## src/rtl/instr_fetch_if.sv

```systemverilog
// Bundles the instruction-memory request/ack bus and the fetch-to-decode handshake.
// The fetch stage takes the master modport; memory and decode together take the slave modport.
interface instr_fetch_if #(
   parameter int PC_W = 8
);
   logic            imem_req;
   logic [PC_W-1:0] imem_addr;
   logic            imem_ack;
   logic [7:0]      imem_rdata;
   logic            instr_valid;
   logic            instr_ready;
   logic [1:0]      op;
   logic [1:0]      rs;
   logic [1:0]      rt;
   logic [1:0]      rd_imm;
   logic [PC_W-1:0] instr_pc;

   modport master (
      output imem_req, imem_addr, instr_valid, op, rs, rt, rd_imm, instr_pc,
      input  imem_ack, imem_rdata, instr_ready
   );

   modport slave (
      input  imem_req, imem_addr, instr_valid, op, rs, rt, rd_imm, instr_pc,
      output imem_ack, imem_rdata, instr_ready
   );
endinterface

```

## src/rtl/instr_fetch.sv

```systemverilog
// Fetch stage: holds the PC, fetches one instruction at a time over req/ack,
// and holds it in the instruction register until decode accepts it or a branch flushes it.
module instr_fetch #(
   parameter int              PC_W     = 8,
   parameter logic [PC_W-1:0] RESET_PC = '0
) (
   input  logic            clk,
   input  logic            reset,
   input  logic            run,
   input  logic            redirect,
   input  logic [PC_W-1:0] redirect_pc,
   instr_fetch_if.master   bus
);

   typedef enum logic [1:0] {
      IDLE,
      REQ,
      FULL
   } state_t;

   state_t          state_q, state_d;
   logic [PC_W-1:0] pc_q, pc_d;
   logic [7:0]      ir_q, ir_d;
   logic [PC_W-1:0] instr_pc_q, instr_pc_d;

   always_ff @(posedge clk or posedge reset) begin
      if (reset) begin
         state_q    <= IDLE;
         pc_q       <= RESET_PC;
         ir_q       <= 8'h00;
         instr_pc_q <= '0;
      end else begin
         state_q    <= state_d;
         pc_q       <= pc_d;
         ir_q       <= ir_d;
         instr_pc_q <= instr_pc_d;
      end
   end

   // A redirect outranks both the memory ack and the decode handshake, so an
   // ack or accept landing in the same cycle is simply ignored.
   always_comb begin
      state_d    = state_q;
      pc_d       = pc_q;
      ir_d       = ir_q;
      instr_pc_d = instr_pc_q;

      case (state_q)
         IDLE: begin
            if (redirect) begin
               pc_d = redirect_pc;
            end
            if (run) begin
               state_d = REQ;
            end
         end
         REQ: begin
            if (redirect) begin
               pc_d    = redirect_pc;
               state_d = run ? REQ : IDLE;
            end else if (bus.imem_ack) begin
               ir_d       = bus.imem_rdata;
               instr_pc_d = pc_q;
               pc_d       = pc_q + PC_W'(1);
               state_d    = FULL;
            end
         end
         FULL: begin
            if (redirect) begin
               pc_d    = redirect_pc;
               state_d = run ? REQ : IDLE;
            end else if (bus.instr_ready) begin
               state_d = run ? REQ : IDLE;
            end
         end
         default: begin
            state_d = IDLE;
         end
      endcase
   end

   assign bus.imem_req    = (state_q == REQ);
   assign bus.imem_addr   = pc_q;
   assign bus.instr_valid = (state_q == FULL);
   assign bus.op          = ir_q[7:6];
   assign bus.rs          = ir_q[5:4];
   assign bus.rt          = ir_q[3:2];
   assign bus.rd_imm      = ir_q[1:0];
   assign bus.instr_pc    = instr_pc_q;

endmodule
```

## src/flat_wrapper.sv

```systemverilog
// flat-port wrapper written by rule: the top's interface ports become plain ports
module instr_fetch_flat 
#(
   parameter int              PC_W     = 8,
   parameter logic [PC_W-1:0] RESET_PC = '0
)
  (clk, reset, run, redirect, redirect_pc, bus_imem_req, bus_imem_addr, bus_instr_valid, bus_op, bus_rs, bus_rt, bus_rd_imm, bus_instr_pc, bus_imem_ack, bus_imem_rdata, bus_instr_ready);
  instr_fetch_if #(.PC_W(PC_W)) bus_i ();
  input  logic clk;
  input  logic reset;
  input  logic run;
  input  logic redirect;
  input  logic [PC_W-1:0] redirect_pc;
  output wire logic [$bits(bus_i.imem_req)-1:0] bus_imem_req;
  output wire logic [$bits(bus_i.imem_addr)-1:0] bus_imem_addr;
  output wire logic [$bits(bus_i.instr_valid)-1:0] bus_instr_valid;
  output wire logic [$bits(bus_i.op)-1:0] bus_op;
  output wire logic [$bits(bus_i.rs)-1:0] bus_rs;
  output wire logic [$bits(bus_i.rt)-1:0] bus_rt;
  output wire logic [$bits(bus_i.rd_imm)-1:0] bus_rd_imm;
  output wire logic [$bits(bus_i.instr_pc)-1:0] bus_instr_pc;
  input wire logic [$bits(bus_i.imem_ack)-1:0] bus_imem_ack;
  input wire logic [$bits(bus_i.imem_rdata)-1:0] bus_imem_rdata;
  input wire logic [$bits(bus_i.instr_ready)-1:0] bus_instr_ready;
  assign bus_imem_req = bus_i.imem_req;
  assign bus_imem_addr = bus_i.imem_addr;
  assign bus_instr_valid = bus_i.instr_valid;
  assign bus_op = bus_i.op;
  assign bus_rs = bus_i.rs;
  assign bus_rt = bus_i.rt;
  assign bus_rd_imm = bus_i.rd_imm;
  assign bus_instr_pc = bus_i.instr_pc;
  assign bus_i.imem_ack = bus_imem_ack;
  assign bus_i.imem_rdata = bus_imem_rdata;
  assign bus_i.instr_ready = bus_instr_ready;
  instr_fetch #(.PC_W(PC_W), .RESET_PC(RESET_PC)) u_core (.clk(clk), .reset(reset), .run(run), .redirect(redirect), .redirect_pc(redirect_pc), .bus(bus_i));
endmodule
```

## config.mk

```make
export PLATFORM = asap7
export DESIGN_NAME = instr_fetch_flat
export DESIGN_NICKNAME = d
export VERILOG_FILES = /design/src/rtl/instr_fetch_if.sv /design/src/rtl/instr_fetch.sv /design/src/flat_wrapper.sv
export SDC_FILE = /design/constraint.sdc
export NUM_CORES = 1
export LEC_CHECK = 0
export ABC_AREA = 1
export BUFFER_PORTS_ARGS = -buffer_cell BUFx2_ASAP7_75t_R
export CORE_MARGIN = 1
export CORE_UTILIZATION = 55
export CORNER = WC
export CTS_BUF_LIST = BUFx4_ASAP7_75t_R
export DETAILED_ROUTE_END_ITERATION = 12
export GPL_TIMING_DRIVEN = 0
export PLACE_DENSITY = 0.95
export SLEW_MARGIN = 10
export SYNTH_ARGS = -nofsm -noshare
export SYNTH_HDL_FRONTEND = slang
export SYNTH_SLANG_ARGS = --single-unit
```

## constraint.sdc

```tcl
# times in ps, capacitances in fF
create_clock -name clk -period 500 [get_ports clk]
set_clock_uncertainty 15 [all_clocks]
set_input_delay 25 -clock clk [delete_from_list [all_inputs] [get_ports clk]]
set_output_delay 25 -clock clk [all_outputs]
set_load 1 [all_outputs]
```

## asap7_excerpts/config.mk

```make
# Some lines of asap7/config.mk
# A value set with ?= is a default, which the design's own settings replace.
export DONT_USE_CELLS          = *x1p*_ASAP7* *xp*_ASAP7*
export DONT_USE_CELLS          += SDF* ICG*
export IO_PLACER_H             ?= M4
export IO_PLACER_V             ?= M5
export MIN_ROUTING_LAYER       ?= M2
export MIN_CLK_ROUTING_LAYER   ?= M4
export MAX_ROUTING_LAYER       ?= M7
```

## asap7_excerpts/tech.lef

```lef
# Some lines of asap7/lef/asap7_tech_1x_201209.lef
LAYER M1
  TYPE ROUTING ;
  DIRECTION VERTICAL ;
  PITCH 0.036 ;
  WIDTH 0.018 ;
END M1
LAYER M2
  TYPE ROUTING ;
  DIRECTION HORIZONTAL ;
  WIDTH 0.018 ;
  PITCH 0.045 0.036 ;
END M2
LAYER M3
  TYPE ROUTING ;
  DIRECTION VERTICAL ;
  PITCH 0.036 ;
  WIDTH 0.018 ;
END M3
LAYER M4
  TYPE ROUTING ;
  DIRECTION HORIZONTAL ;
  PITCH 0.048 ;
  WIDTH 0.024 ;
END M4
LAYER M5
  TYPE ROUTING ;
  DIRECTION VERTICAL ;
  PITCH 0.048 ;
  WIDTH 0.024 ;
END M5
LAYER M6
  TYPE ROUTING ;
  DIRECTION HORIZONTAL ;
  PITCH 0.064 ;
  WIDTH 0.032 ;
END M6
LAYER M7
  TYPE ROUTING ;
  DIRECTION VERTICAL ;
  PITCH 0.064 ;
  WIDTH 0.032 ;
  TYPE ROUTING ;
  DIRECTION VERTICAL ;
END M7
# Some lines of asap7/lef/asap7sc7p5t_28_R_1x_220121a.lef
SITE asap7sc7p5t
  CLASS CORE ;
  SIZE 0.054 BY 0.270 ;
END asap7sc7p5t
```

## asap7_excerpts/setRC.tcl

```tcl
# Some lines of asap7/setRC.tcl
# Resistance in kohm and capacitance in fF, per um of wire. Final timing uses extracted values instead.
set_layer_rc -layer M2 -resistance 4.62311E-02 -capacitance 1.84542E-01
set_layer_rc -layer M3 -resistance 3.63251E-02 -capacitance 1.53955E-01
set_layer_rc -layer M4 -resistance 2.03083E-02 -capacitance 1.89434E-01
set_layer_rc -layer M5 -resistance 1.93005E-02 -capacitance 1.71593E-01
set_layer_rc -layer M6 -resistance 1.18619E-02 -capacitance 1.76146E-01
set_layer_rc -layer M7 -resistance 1.25311E-02 -capacitance 1.47030E-01
set_wire_rc -signal -resistance 3.23151E-02 -capacitance 1.73323E-01
set_wire_rc -clock -resistance 5.13971E-02 -capacitance 1.44549E-01
```

## asap7_excerpts/cells.lib

```liberty
/* An excerpt, not the whole library; the values are those that the flow read. It holds, for a
   selection of cell families, the type with the most total area after synthesis of the first run.
   Some cells of the worst setup path after layout of the first run are included. Some of that
   path's arcs have their delay table, with only the index points near the path's slews and loads.
   Units and nominal conditions, the same in each file, are given once. Other cells, attributes and
   tables are omitted. */
/* asap7/lib/NLDM/asap7sc7p5t_AO_RVT_SS_nldm_211120.lib.gz */
library (asap7sc7p5t_AO_RVT_SS_nldm_211120) {
  delay_model : table_lookup;
  capacitive_load_unit (1,ff);
  leakage_power_unit : "1pW";
  time_unit : "1ps";
  voltage_unit : "1V";
  nom_temperature : 100;
  nom_voltage : 0.63;
  operating_conditions (PVT_0P63V_100C) {
    process : 1;
    temperature : 100;
    voltage : 0.63;
  }
  cell (AO21x1_ASAP7_75t_R) {
    area : 0.08748;
    leakage_power () {
      value : 1595.57;
    }
    pin (Y) {
      direction : output;
      function : "(A1 * A2) + (B)";
      max_capacitance : 46.08;
    }
    pin (A1) {
      direction : input;
      capacitance : 0.514506;
    }
    pin (A2) {
      direction : input;
      capacitance : 0.528252;
    }
    pin (B) {
      direction : input;
      capacitance : 0.529141;
    }
  }
}
/* asap7/lib/NLDM/asap7sc7p5t_INVBUF_RVT_SS_nldm_220122.lib.gz */
library (asap7sc7p5t_INVBUF_RVT_SS_nldm_211120) {
  lu_table_template (delay_template_7x7_x1) {
    variable_1 : input_net_transition;
    variable_2 : total_output_net_capacitance;
  }
  cell (BUFx2_ASAP7_75t_R) {
    area : 0.0729;
    pin (Y) {
      direction : output;
      function : "A";
      max_capacitance : 92.16;
      timing () {
        related_pin : "A";
        timing_sense : positive_unate;
        timing_type : combinational;
        cell_fall (delay_template_7x7_x1) {
          index_1 ("40, 80, 160");
          index_2 ("5.76, 11.52");
          values ( \
            "52.5143, 66.8659", \
            "64.2226, 78.8034", \
            "79.6918, 94.6481" \
          );
        }
      }
    }
    pin (A) {
      direction : input;
      capacitance : 0.5065;
    }
  }
  cell (INVx2_ASAP7_75t_R) {
    area : 0.05832;
    pin (Y) {
      direction : output;
      function : "!A";
      max_capacitance : 92.16;
      timing () {
        related_pin : "A";
        timing_sense : negative_unate;
        timing_type : combinational;
        cell_rise (delay_template_7x7_x1) {
          index_1 ("40, 80, 160");
          index_2 ("1.44, 2.88");
          values ( \
            "19.1038, 26.0429", \
            "25.2373, 34.8508", \
            "33.0349, 46.119" \
          );
        }
      }
    }
    pin (A) {
      direction : input;
      capacitance : 1.10936;
    }
  }
}
/* asap7/lib/NLDM/asap7sc7p5t_SEQ_RVT_SS_nldm_220123.lib */
library (asap7sc7p5t_SEQ_RVT_SS_nldm_220123) {
  lu_table_template (delay_template_7x7) {
    variable_1 : input_net_transition;
    variable_2 : total_output_net_capacitance;
  }
  cell (DFFASRHQNx1_ASAP7_75t_R) {
    area : 0.37908;
    leakage_power () {
      value : 4004.39;
    }
    pin (QN) {
      direction : output;
      function : "IQN";
      max_capacitance : 46.08;
      timing () {
        related_pin : "CLK";
        timing_sense : non_unate;
        timing_type : rising_edge;
        cell_fall (delay_template_7x7) {
          index_1 ("20, 40, 80, 160");
          index_2 ("1.44, 2.88, 5.76");
          values ( \
            "95.2297, 109.433, 129.978", \
            "102.134, 116.347, 136.878", \
            "113.186, 127.4, 147.952", \
            "128.851, 143.06, 163.615" \
          );
        }
      }
    }
    pin (CLK) {
      direction : input;
      capacitance : 0.433982;
    }
    pin (D) {
      direction : input;
      capacitance : 0.527811;
    }
    pin (RESETN) {
      direction : input;
      capacitance : 0.704025;
    }
    pin (SETN) {
      direction : input;
      capacitance : 1.02641;
    }
    ff (IQN,IQNN) {
      clear : "!SETN";
      clocked_on : "CLK";
      next_state : "!D";
      preset : "!RESETN";
    }
  }
}
/* asap7/lib/NLDM/asap7sc7p5t_SIMPLE_RVT_SS_nldm_211120.lib.gz */
library (asap7sc7p5t_SIMPLE_RVT_SS_nldm_211120) {
  lu_table_template (delay_template_7x7_x1) {
    variable_1 : input_net_transition;
    variable_2 : total_output_net_capacitance;
  }
  cell (AND3x2_ASAP7_75t_R) {
    area : 0.10206;
    pin (Y) {
      direction : output;
      function : "(A * B * C)";
      max_capacitance : 92.16;
      timing () {
        related_pin : "A";
        timing_sense : positive_unate;
        timing_type : combinational;
        cell_rise (delay_template_7x7_x1) {
          index_1 ("20, 40, 80");
          index_2 ("2.88, 5.76");
          values ( \
            "49.9639, 61.0295", \
            "56.2925, 67.3672", \
            "67.3084, 78.4107" \
          );
        }
      }
    }
    pin (A) {
      direction : input;
      capacitance : 0.548068;
    }
    pin (B) {
      direction : input;
      capacitance : 0.509482;
    }
    pin (C) {
      direction : input;
      capacitance : 0.542222;
    }
  }
  cell (NAND2x2_ASAP7_75t_R) {
    area : 0.1458;
    leakage_power () {
      value : 2039.79;
    }
    pin (Y) {
      direction : output;
      function : "(!A) + (!B)";
      max_capacitance : 92.16;
    }
    pin (A) {
      direction : input;
      capacitance : 1.79122;
    }
    pin (B) {
      direction : input;
      capacitance : 1.91095;
    }
  }
}
```

---- Word-level counts from Yosys, hierarchy flattened ----
Index checks and enable logic that the tools add are counted.
operators by class
  bitwise operators ....................... 1
  eq/ne operators ......................... 6
  muxes and demuxes ....................... 11
  add/sub/neg operators ................... 1
  reduce and logical (&&, ||, !) cells .... 6
operators with widths
  kind                                                 number
  2-to-1 mux 8 bit                                     3
  one-hot mux 8 bit (2 select lines)                   1
  2-to-1 mux 2 bit                                     5
  AND reduction 3 bit                                  3
  adder 8 x 1 -> 8 bit, second input constant          1
  != test 3 x 2 -> 1 bit, second input constant        2
  one-hot mux 2 bit (3 select lines)                   1
  equality test 2 x 1 -> 1 bit, second input constant  1
  equality test 2 bit, second input constant           1
  zero test 2 bit                                      1
  != test 2 x 1 -> 1 bit, second input constant        1
  != test 2 bit, second input constant                 1
  nonzero test 2 bit                                   1
  OR reduction 2 bit                                   1
  2-to-1 mux 1 bit                                     1
  NOT 1 bit                                            1
storage, ports and cells
  logic and storage cells ................. 29
  output and inout bits ................... 26
  register bits after elaboration ......... 26
  input bits .............................. 22

---- Logic depth before layout (Yosys ltp) ----
Gate-level depths: netlist of the first run.
  depth in word-level cells ............... 4
  mapped depth ............................ 8
  mapped depth without buffers ............ 6

---- Worst setup path after synthesis of the first run ----
Ideal clock, no wire load.
  path kind ............................... register to register
  start point ............................. reg u_core.state_q[0]
  end point ............................... reg u_core.pc_q[3] (netlist: u_core.bus.imem_addr[3])
  required time ........................... 447.6 ps
  buffers on the path ..................... 1
  slack ................................... 115.2 ps
  clock period less this slack ............ 384.8 ps
  arrival ................................. 332.4 ps
  stages on the path, launching flop included .. 8
  setup time .............................. 37.4 ps
  cell sequence ........................... DFFASRHQNx1 > INVx2 > AND3x2 > NAND2x2 > NAND2x2 > BUFx12f > NAND2x2 > OAI21x1
between the ends
  word-level cells in the longest chain between the ends .. 4
  elaborated cells between the ends (all ways) .. 9
  classes of those cells .................. 4 x eq/ne; 1 x mux; 4 x reduce/logical
RTL lines
  item                                                                    line               text
  from (decl)                                                             instr_fetch.sv:21  state_t state_q, state_d;
  from (signal assigned)                                                  instr_fetch.sv:33  state_q <= state_d;
  equality test 2 bit or zero test 2 bit (tied branches)                  instr_fetch.sv:48  case (state_q)
  OR reduction 2 bit (no line)                                            -
  != test 2 x 1 -> 1 bit (no line) or nonzero test 2 bit (tied branches)  -
  AND reduction 3 bit (no line)                                           -
  to (signal assigned)                                                    instr_fetch.sv:34  pc_q <= pc_d;
  to (decl)                                                               instr_fetch.sv:22  logic [PC_W-1:0] pc_q, pc_d;
Several ways; a longest one is shown, not always the timed one.
A chain may end at the register's enable or synchronous reset.

---- Worst setup path after layout of the first run ----
  start point ............................. reg u_core.state_q[0]
  end point ............................... reg u_core.state_q[1]
between the ends
  word-level cells in the longest chain between the ends .. 3
  elaborated cells between the ends (all ways) .. 8
  classes of those cells .................. 5 x eq/ne; 1 x mux; 2 x reduce/logical
RTL lines
  item                                                               line
  equality test 2 bit (tied with other cells)                        instr_fetch.sv:48
  != test 3 x 2 -> 1 bit (no line) or != test 2 bit (tied branches)  -
  AND reduction 3 bit (no line)                                      -
Several ways; a longest one is shown, not always the timed one.

---- Use of the excerpt's cells after synthesis of the first run ----
cells by type
  library cell      number  area of all instances (um^2)
  DFFASRHQNx1       26      9.856
  AO21x1            22      1.925
  NAND2x2           9       1.312
  INVx2             6       0.350
  BUFx2             2       0.146
  AND3x2            1       0.102
  other types (22)  100     9.200
  all cells         166     22.891

---- Cell delays on the worst setup path of the routed design of the first run ----
Loads are pin plus wire capacitance. Wire resistance can move a delay away from a plain table lookup.
launch
  path kind ............................... register to register
  launch clock arrival .................... 77.7 ps
arcs
  library cell  arc        edges         wire delay to the input (ps)  slew at the input (ps)  fanout  output load (fF)  cell delay (ps)
  DFFASRHQNx1   CLK -> QN  rise -> fall  0.0                           42.2                    4       4.45              128.0
  INVx2         A -> Y     fall -> rise  0.3                           78.1                    3       2.64              32.7
  AND3x2        A -> Y     rise -> rise  0.2                           40.1                    3       5.06              64.5
  NAND2x2       B -> Y     rise -> fall  0.5                           50.0                    7       6.90              35.7
  BUFx2         A -> Y     fall -> fall  0.6                           45.1                    10      7.63              58.1
  NAND2x1       A -> Y     fall -> rise  1.4                           47.6                    1       0.68              28.5
  BUFx2         A -> Y     rise -> rise  0.1                           28.5                    1       0.82              30.5
at the end point
  arrival ................................. 458.8 ps
  required time ........................... 541.2 ps
  slack ................................... 82.4 ps

==> impl_metrics.ini, run 1 <==
[clock_tree]
clock_path_buffers = 2
root_buffer = BUFx4
insertion_delay_ps = 78
cts_max_level = 1
cts_resized = 0
path_clk_slew_ps = 42
cts_tree = done
cts_buffers = 3
cts_sinks = 26

[cells_and_area]
drive_gt1_share_pct = 44.7
syn_to_final_growth_pct = 38.1
fin_nets = 298
layout_common_cells = BUFx2 (81), DFFASRHQNx1 (26), TIEHIx1 (26)
final_common_cell = BUFx2
utilization_pct = 79.9
antenna_cells = 0

[pwr]
powerDensity_mw_per_mm2 = 5520
internal_power_mw = 0.109
p_sw_share_pct = 37.6
peakVddDrop_v = 0.00240
switching_power_mw = 0.0656
p_leak_nw = 307
power_frac_seq_pct = 39.8
power_mw = 0.175
pwr-share-clk_pct = 13.5
p_comb_share_pct = 46.7

[grt]
overflow = 0
grt_pass1_vias = 1834
grt_pass1_wl_um = 775
grt.total_usage_pct = 8.72
grt_start_max_net_pins = 16

[worst_setup_path]
crit_fanout = 10
reg2reg_to = u_core.state_q[1]
slowest_delay_ps = 128
startpoint_type = register
cp_cell_sequence = INVx2 > AND3x2 > NAND2x2 > BUFx2 > NAND2x1 > BUFx2
r2r_cells = 6
end_kind = register
required_ps = 541
crit_slowest_cell = DFFASRHQNx1
path_common_cell = BUFx2
worstPathArrival_ps = 459
r2r_setup_slack_ps = 82
timing.rr.start = u_core.state_q[0]
critPathKind = reg -> reg

[yosys]
avgSynthCellArea_um2 = 0.138
synth.distinct_cells = 28
netlist_area_um2 = 22.9
synth_seq_cells = 26
synthCells = 166
yosys_warnings = 1
seq_area_frac_synth_pct = 43.1

[status]
status = completed

[floorplanning]
initial_core_util_pct = 57.8
fp.dieH_um = 8.45
die_w_um = 8.45
pin_count = 48
num_rows = 23
core_area_um2 = 39.6
die_area_um2 = 71.4

[detailed_routing]
via_per_inst = 5.69
postRouteWirelength_um = 477
drc_errors = 0
drtIter0Drc = 17
wire_per_inst_um = 1.49
ant_nets = 0
drt_first_pass_iters = 3
num_vias = 1827

[timing]
setup_viol_count_final = 0
setup_slack_ps = 82.4
worstMarginPinSlew_ps = 97.9
fmax_mhz = 2390
rsz0062_at_grt = false
slew_headroom_pct = 69.4
period_minus_slack_ps = 418
finalHoldViolCount = 0
slew_viol_final = 0
tns_ps = 0
min_period_over_period_pct = 83.5

[worst_hold_path]
min_from = redirect_pc[4]
hold_path_class = in -> reg
hold_path_depth = 5
hold_path_end = u_core.bus.imem_addr[4]

[placed_design]
place_ws_ps = 94.1
place_hpwl_um = 342
place.gp.congestion = 0.478
port_buffers = 46

[job]
drv_cap = 0
[layout make-up]
type / instances / area, µm²
Buffer: 9 / 1.02
Clock buffer: 3 / 0.306
Clock inverter: 1 / 0.0583
Fill cell: 188 / 7.96
Inverter: 31 / 1.49
Multi-Input combinational cell: 99 / 10.5
Sequential cell: 26 / 9.86
Tap cell: 46 / 1.34
Tie cell: 26 / 1.14
Timing Repair Buffer: 80 / 5.90
[routing by layer]
layer | wire, µm | share of wire (%) | vias up | track usage (%)
M1 | - | - | 709 | -
M2 | 146 | 31 | 961 | 16.9
M3 | 262 | 55 | 123 | 20.2
M4 | 43 | 9.0 | 34 | 1.98
M5 | 26 | 5.5 | 0 | 3.09
M6 | 0 | 0 | 0 | 0
M7 | 0 | 0 | - | 0
[per-stage QoR]
stage,instance area (µm²),hold slack [ps],std cells
floorplan,24.0,24.8,191
global placement,28.7,52.7,283
detailed placement,28.8,35.5,284
CTS,31.6,8.41,321
global route,31.6,7.60,321
finish,31.6,6.72,321
[synthesized netlist by cell type, drive strengths merged]
master / instances / share of area, %
NAND3: 5 / 3.5
TIEHI: 1 / 0.19
AO21: 22 / 8.4
XOR2: 2 / 1.4
AO22: 1 / 0.57
AND3: 9 / 3.5
DFFASRHQN: 26 / 43
OA21: 4 / 1.8
NOR2: 14 / 5.6
OAI21: 11 / 5.6
OR4: 1 / 0.45
NAND2: 19 / 9.6
XNOR2: 1 / 0.70
NOR3: 1 / 0.70
AOI21: 5 / 2.5
AND2: 3 / 1.1
INV: 31 / 6.4
BUF: 9 / 4.5
OR2: 1 / 0.38
[power by group through the flow]
stage               Sequential (mW)  Clock (mW)  Combinational [mW]
finish                       0.0694      0.0236              0.0814
global route                 0.0701      0.0249              0.0858
CTS                          0.0691      0.0233              0.0814
detailed placement           0.0704           0              0.0779
global placement             0.0700           0              0.0764
floorplan                    0.0692           0              0.0560
[how the worst max path moves through the flow]
stage / from / endpoint / slack (ps) / depth (start not counted)
after floorplan: u_core.state_q[0] / u_core.bus.imem_addr[3] / 115 / 7
after global placement: u_core.state_q[0] / u_core.bus.imem_addr[1] / 102 / 7
after detailed placement: u_core.state_q[0] / u_core.bus.imem_addr[1] / 94 / 7
after CTS: u_core.state_q[0] / u_core.state_q[1] / 89 / 6
after global routing: u_core.state_q[0] / u_core.state_q[1] / 75 / 6
final: u_core.state_q[0] / u_core.state_q[1] / 82 / 6
[state kept, by name, indices dropped and copies added (netlist names)]
| signal | flops |
|---|---|
| u_core.state_q | 2 |
| u_core.ir_q | 8 |
| u_core.bus.instr_pc | 8 |
| u_core.bus.imem_addr | 8 |
[logic make-up after synthesis]
group / share of synthesized area [%]
AOI/OAI and AO/OA: 18.9
buffers and inverters: 10.9
xor gates and xnor gates: 2.10
and+or+nand+nor: 24.8
other: 0.191
DFF: 43.1
[worst max-delay path: cells and delay by family (launching register included)]
| kind | cells | cell delay (ps) |
|---|---|---|
| simple gates | 3 | 129 |
| buf+inv | 3 | 121 |
| flops | 1 | 128 |
[timing repair]
| action | 4_1_cts | 5_1_grt |
|---|---|---|
| setup buffers | 0 | 0 |
| endpoints found under the hold margin | 29 | 0 |
| hold buffers | 33 | 0 |
Note: power is estimated with default switching activity, not from simulation.
==> inputs of run 2 (changes only) <==
==> constraint.sdc (replaced) <==
# times in ps, capacitances in fF
create_clock -name clk -period 400 [get_ports clk]
set_clock_uncertainty 15 [all_clocks]
set_input_delay 20 -clock clk [delete_from_list [all_inputs] [get_ports clk]]
set_output_delay 20 -clock clk [all_outputs]
set_load 1 [all_outputs]
==> impl_metrics.ini, run 2 (synthesis results as in run 1) <==
[worst_setup_path]
cp_cell_sequence = INVx3 > NOR2x2 > AO21x1 > BUFx6f > NAND2x2 > BUFx12f > NAND2x2 > OAI21x1
crit_slowest_cell = DFFASRHQNx1
crit_fanout = 5
critPathKind = reg -> reg
slowest_delay_ps = 130
worstPathArrival_ps = 430
end_kind = register
cp_num_buf_inv = 3
path_common_cell = NAND2x2
startpoint_type = register
cp_top_family = flip-flops
required_ps = 435

[placed_design]
port_buffers = 46
place.gp.congestion = 0.478
place_ws_ps = -5.86
place_hpwl_um = 342

[detailed_routing]
drc_errors = 0
drtIter0Drc = 24
num_vias = 1937
wire_per_inst_um = 1.61
drt_first_pass_iters = 3
ant_nets = 0
wl_m3_um = 290
wl_m2_um = 161
wl_m4_um = 56
postRouteWirelength_um = 544
via_per_inst = 5.73

[cells_and_area]
fillers = 159
antenna_cells = 0
utilization_pct = 83.3
final_common_cell = BUFx2
syn_to_final_growth_pct = 43.9
drive_gt1_share_pct = 47.9
layout_common_cells = BUFx2 (95), DFFASRHQNx1 (26), TIEHIx1 (26)
fin_nets = 315

[pwr]
pwr-share-clk_pct = 13.0
peakVddDrop_v = 0.00287
p_leak_nw = 326
switching_power_mw = 0.0842
internal_power_mw = 0.139
p_sw_share_pct = 37.6
p_comb_share_pct = 48.1
powerDensity_mw_per_mm2 = 6790
power_frac_seq_pct = 38.9

[timing]
setup_viol_count_final = 0
slew_viol_final = 0
rsz0062_at_grt = true
slew_headroom_pct = 68.1
finalHoldViolCount = 0
min_period_over_period_pct = 98.9
setup_slack_ps = 4.53
worstMarginPinSlew_ps = 102
period_minus_slack_ps = 395
hold_slack_ps = 3.17
fmax_mhz = 2530

[clock_tree]
path_clk_slew_ps = 41
clock_path_buffers = 2
cts_tree = done
cts_max_level = 1
cts_sinks = 26
cts_buffers = 3
insertion_delay_ps = 78
root_buffer = BUFx4

[floorplanning]
die_w_um = 8.45
fp.dieH_um = 8.45
initial_core_util_pct = 57.8
die_area_um2 = 71.4
pin_count = 48
num_rows = 23
core_area_um2 = 39.6

[job]
drv_cap = 0

[worst_hold_path]
hold_path_class = in -> reg

[grt]
grt.total_usage_pct = 9.35
overflow = 0
grt_pass1_wl_um = 833
grt_start_max_net_pins = 16
grt_pass1_vias = 1908

[status]
status = completed
## run 2: cell types whose count changed in the layout (fill, tap and decap cells not counted), sizes merged
cell  delta
BUF     +17
## run 2: area by class of cell
cell class | count | area [µm²] | area share (%)
inverter | 31 | 1.49 | 4.51
multi-input combinational | 99 | 10.5 | 31.9
clock inverter | 1 | 0.0583 | 0.177
clock buffer | 3 | 0.306 | 0.929
sequential | 26 | 9.86 | 29.9
timing repair buffer | 97 | 7.23 | 21.9
buffer | 9 | 1.04 | 3.14
tie | 26 | 1.14 | 3.45
tap | 46 | 1.34 | 4.07
## run 2: per-stage QoR
stage                     std cells  area (µm²)  power (mW)  TNS [ps]
after floorplan                 191        24.0       0.156         0
after global placement          283        28.7       0.183         0
after detailed placement        284        28.8       0.185     -30.3
after CTS                       331        32.4       0.219         0
after global routing            338        33.0       0.232     -8.56
final                           338        33.0       0.224         0
## run 2: tightest hold or removal path: cells and delay by family
kind / cells / cell delay, ps
AND/OR/NAND/NOR: 1 / 15
buffers and inverters: 2 / 50
AO/OA/AOI/OAI: 2 / 39
## run 2: final timing paths
check	slack [ps]	start	cells after the start	endpoint
min in group asynchronous	6	reset	5	u_core.bus.instr_pc[5]
worst max-delay path	5	u_core.state_q[1]	8	u_core.bus.imem_addr[7]
worst min register to register	86	u_core.ir_q[3]	2	u_core.ir_q[3]
max in group asynchronous	321	reset	5	u_core.bus.imem_addr[6]
worst min-delay path	3	redirect_pc[1]	5	u_core.bus.imem_addr[1]
worst max register to register	5	u_core.state_q[1]	8	u_core.bus.imem_addr[7]
## run 2: power groups by stage
stage	sequential, mW	combinational (mW)	clock [mW]
floorplan	0.0865	0.0699	0
global placement	0.0875	0.0955	0
detailed placement	0.0879	0.0973	0
CTS	0.0861	0.104	0.0291
global route	0.0878	0.113	0.0308
finish	0.0870	0.108	0.0291
## run 2: per-layer routing
metal  part of all wire (%)  GRT usage (%)  up-vias
M1                        -              -      743
M2                       30           18.5      988
M3                       53           21.5      168
M4                       10           1.74       38
M5                      6.4           3.59        0
M6                        0              0        0
M7                        0              0        -
## run 2: timing repair
item / 4_1_cts / 5_1_grt
resized for setup: 0 / 3
hold endpoints to repair: 44 / 0
hold buffers: 41 / 0
setup buffers: 2 / 6
cloned: 0 / 1
pin swaps: 0 / 1
endpoints found under the setup margin: 6 / 7
==> inputs of run 3 (changes only) <==
--- a/config.mk
+++ b/config.mk
@@ -7,12 +7,12 @@
 export LEC_CHECK = 0
 export ABC_AREA = 1
 export BUFFER_PORTS_ARGS = -buffer_cell BUFx2_ASAP7_75t_R
+export CAP_MARGIN = 0
 export CORE_MARGIN = 1
 export CORE_UTILIZATION = 55
 export CORNER = WC
 export CTS_BUF_LIST = BUFx4_ASAP7_75t_R
 export DETAILED_ROUTE_END_ITERATION = 12
-export GPL_TIMING_DRIVEN = 0
 export PLACE_DENSITY = 0.95
 export SLEW_MARGIN = 10
 export SYNTH_ARGS = -nofsm -noshare
==> impl_metrics.ini, run 3 (synthesis results as in run 1) <==
[clock_tree]
cts_sinks = 26
insertion_delay_ps = 78
cts_resized = 0
path_clk_slew_ps = 41
cts_max_level = 1
root_buffer = BUFx4
cts_buffers = 3
clock_path_buffers = 2
cts_tree = done

[detailed_routing]
ant_nets = 0
drtIter0Drc = 29
wl_m2_um = 158
wl_m4_um = 40
postRouteWirelength_um = 498
wire_per_inst_um = 1.54
wl_m3_um = 266
num_vias = 1830
via_per_inst = 5.65
drt_first_pass_iters = 2
drc_errors = 0

[timing]
worstMarginPinSlew_ps = 180
fmax_mhz = 2650
rsz0062_at_grt = false
min_period_over_period_pct = 94.5
period_minus_slack_ps = 378
tns_ps = 0
slew_headroom_pct = 43.7
slew_viol_final = 0
setup_viol_count_final = 0
setup_slack_ps = 22.2
finalHoldViolCount = 0
hold_slack_ps = 4.08

[placed_design]
place_hpwl_um = 345
place.gp.congestion = 0.496
postPlaceCellArea_um2 = 28.8
port_buffers = 47
place_ws_ps = 6.46
dp.cells = 287

[worst_setup_path]
slowest_delay_ps = 111
end_kind = register
crit_path_start = u_core.state_q[0]
critPathKind = reg -> reg
crit_fanout = 12
cp_cell_sequence = INVx2 > AND3x2 > NAND2x2 > NAND2x2 > BUFx6f > NAND2x2 > OAI21x1
reg2reg_to = u_core.bus.imem_addr[2]
r2r_cells = 7
cp_top_family = simple AND/OR/NAND/NOR gates
required_ps = 435
startpoint_type = register
crit_slowest_cell = DFFASRHQNx1
timing.rr.start = u_core.state_q[0]
cp-endpoint = u_core.bus.imem_addr[2]
path_common_cell = NAND2x2
r2r_setup_slack_ps = 22
cp_num_buf_inv = 2
worstPathArrival_ps = 412
cp.depth = 7

[status]
status = completed

[grt]
grt_pass1_vias = 1816
use_m4_pct = 1.92
use_m3_pct = 21.5
grt_start_max_net_pins = 26
overflow = 0
grt_pass1_wl_um = 820
grt.total_usage_pct = 9.32
grtUsagem2_pct = 18.0
grt-busiest-layer = M3

[job]
drv_cap = 0

[pwr]
powerDensity_mw_per_mm2 = 6900
p_leak_nw = 296
power_mw = 0.218
peakVddDrop_v = 0.00305

[cells_and_area]
layout_common_cells = BUFx2 (87), DFFASRHQNx1 (26), TIEHIx1 (26)
utilization_pct = 79.9
stdcell_count = 324
stdcell_area_um2 = 31.6
syn_to_final_growth_pct = 38.2
fin_nets = 301
drive_gt1_share_pct = 45.0
final_common_cell = BUFx2
antenna_cells = 0

[floorplanning]
die_area_um2 = 71.4
die_w_um = 8.45
num_rows = 23
core_area_um2 = 39.6
initial_core_util_pct = 57.8
fp.dieH_um = 8.45
pin_count = 48

[worst_hold_path]
hold_path_class = in -> reg
run 3: cell types whose count changed in the layout (fill, tap and decap cells not counted), sizes merged:
| cell | delta |
|---|---|
| BUF | -14 |
run 3: layout make-up:
cell class	instances	area [µm²]
Multi-Input combinational cell	99	10.5
Fill cell	182	7.95
Inverter	31	1.47
Clock buffer	3	0.306
Timing Repair Buffer	92	6.95
Clock inverter	1	0.0583
Tap cell	46	1.34
Tie cell	26	1.14
Sequential cell	26	9.86
run 3: metal layers:
| metal | up-vias | share of wire, % |
|---|---|---|
| M1 | 715 | - |
| M2 | 969 | 32 |
| M3 | 112 | 53 |
| M4 | 34 | 8.0 |
| M5 | 0 | 6.6 |
| M6 | 0 | 0 |
| M7 | - | 0 |
run 3: tightest hold or removal path: cells and delay by family:
kind / cells / cell delay, ps
AO/OA/AOI/OAI: 2 / 54
buffers and inverters: 2 / 50
run 3: where the power goes:
group          total, mW  switching, mW  leakage, nW  internal, mW
Clock             0.0295         0.0183         5.66        0.0112
Sequential        0.0865         0.0115         59.0        0.0750
Combinational      0.102         0.0525          231        0.0494
run 3: worst min path at each step:
stage	to	slack (ps)	depth (start not counted)	start
2_1_floorplan	u_core.state_q[1]	20	2	redirect
3_3_place_gp	u_core.state_q[1]	49	3	bus_instr_ready
3_5_place_dp	u_core.state_q[1]	49	3	bus_instr_ready
4_1_cts	u_core.state_q[0]	3	4	run
5_1_grt	u_core.state_q[0]	0.7	4	run
6_report	u_core.state_q[0]	4	4	run
run 3: timing repair:
action,CTS,global route
setup buffers,0,1
setup endpoints to repair,0,14
hold buffers,32,0
endpoints found under the hold margin,30,0
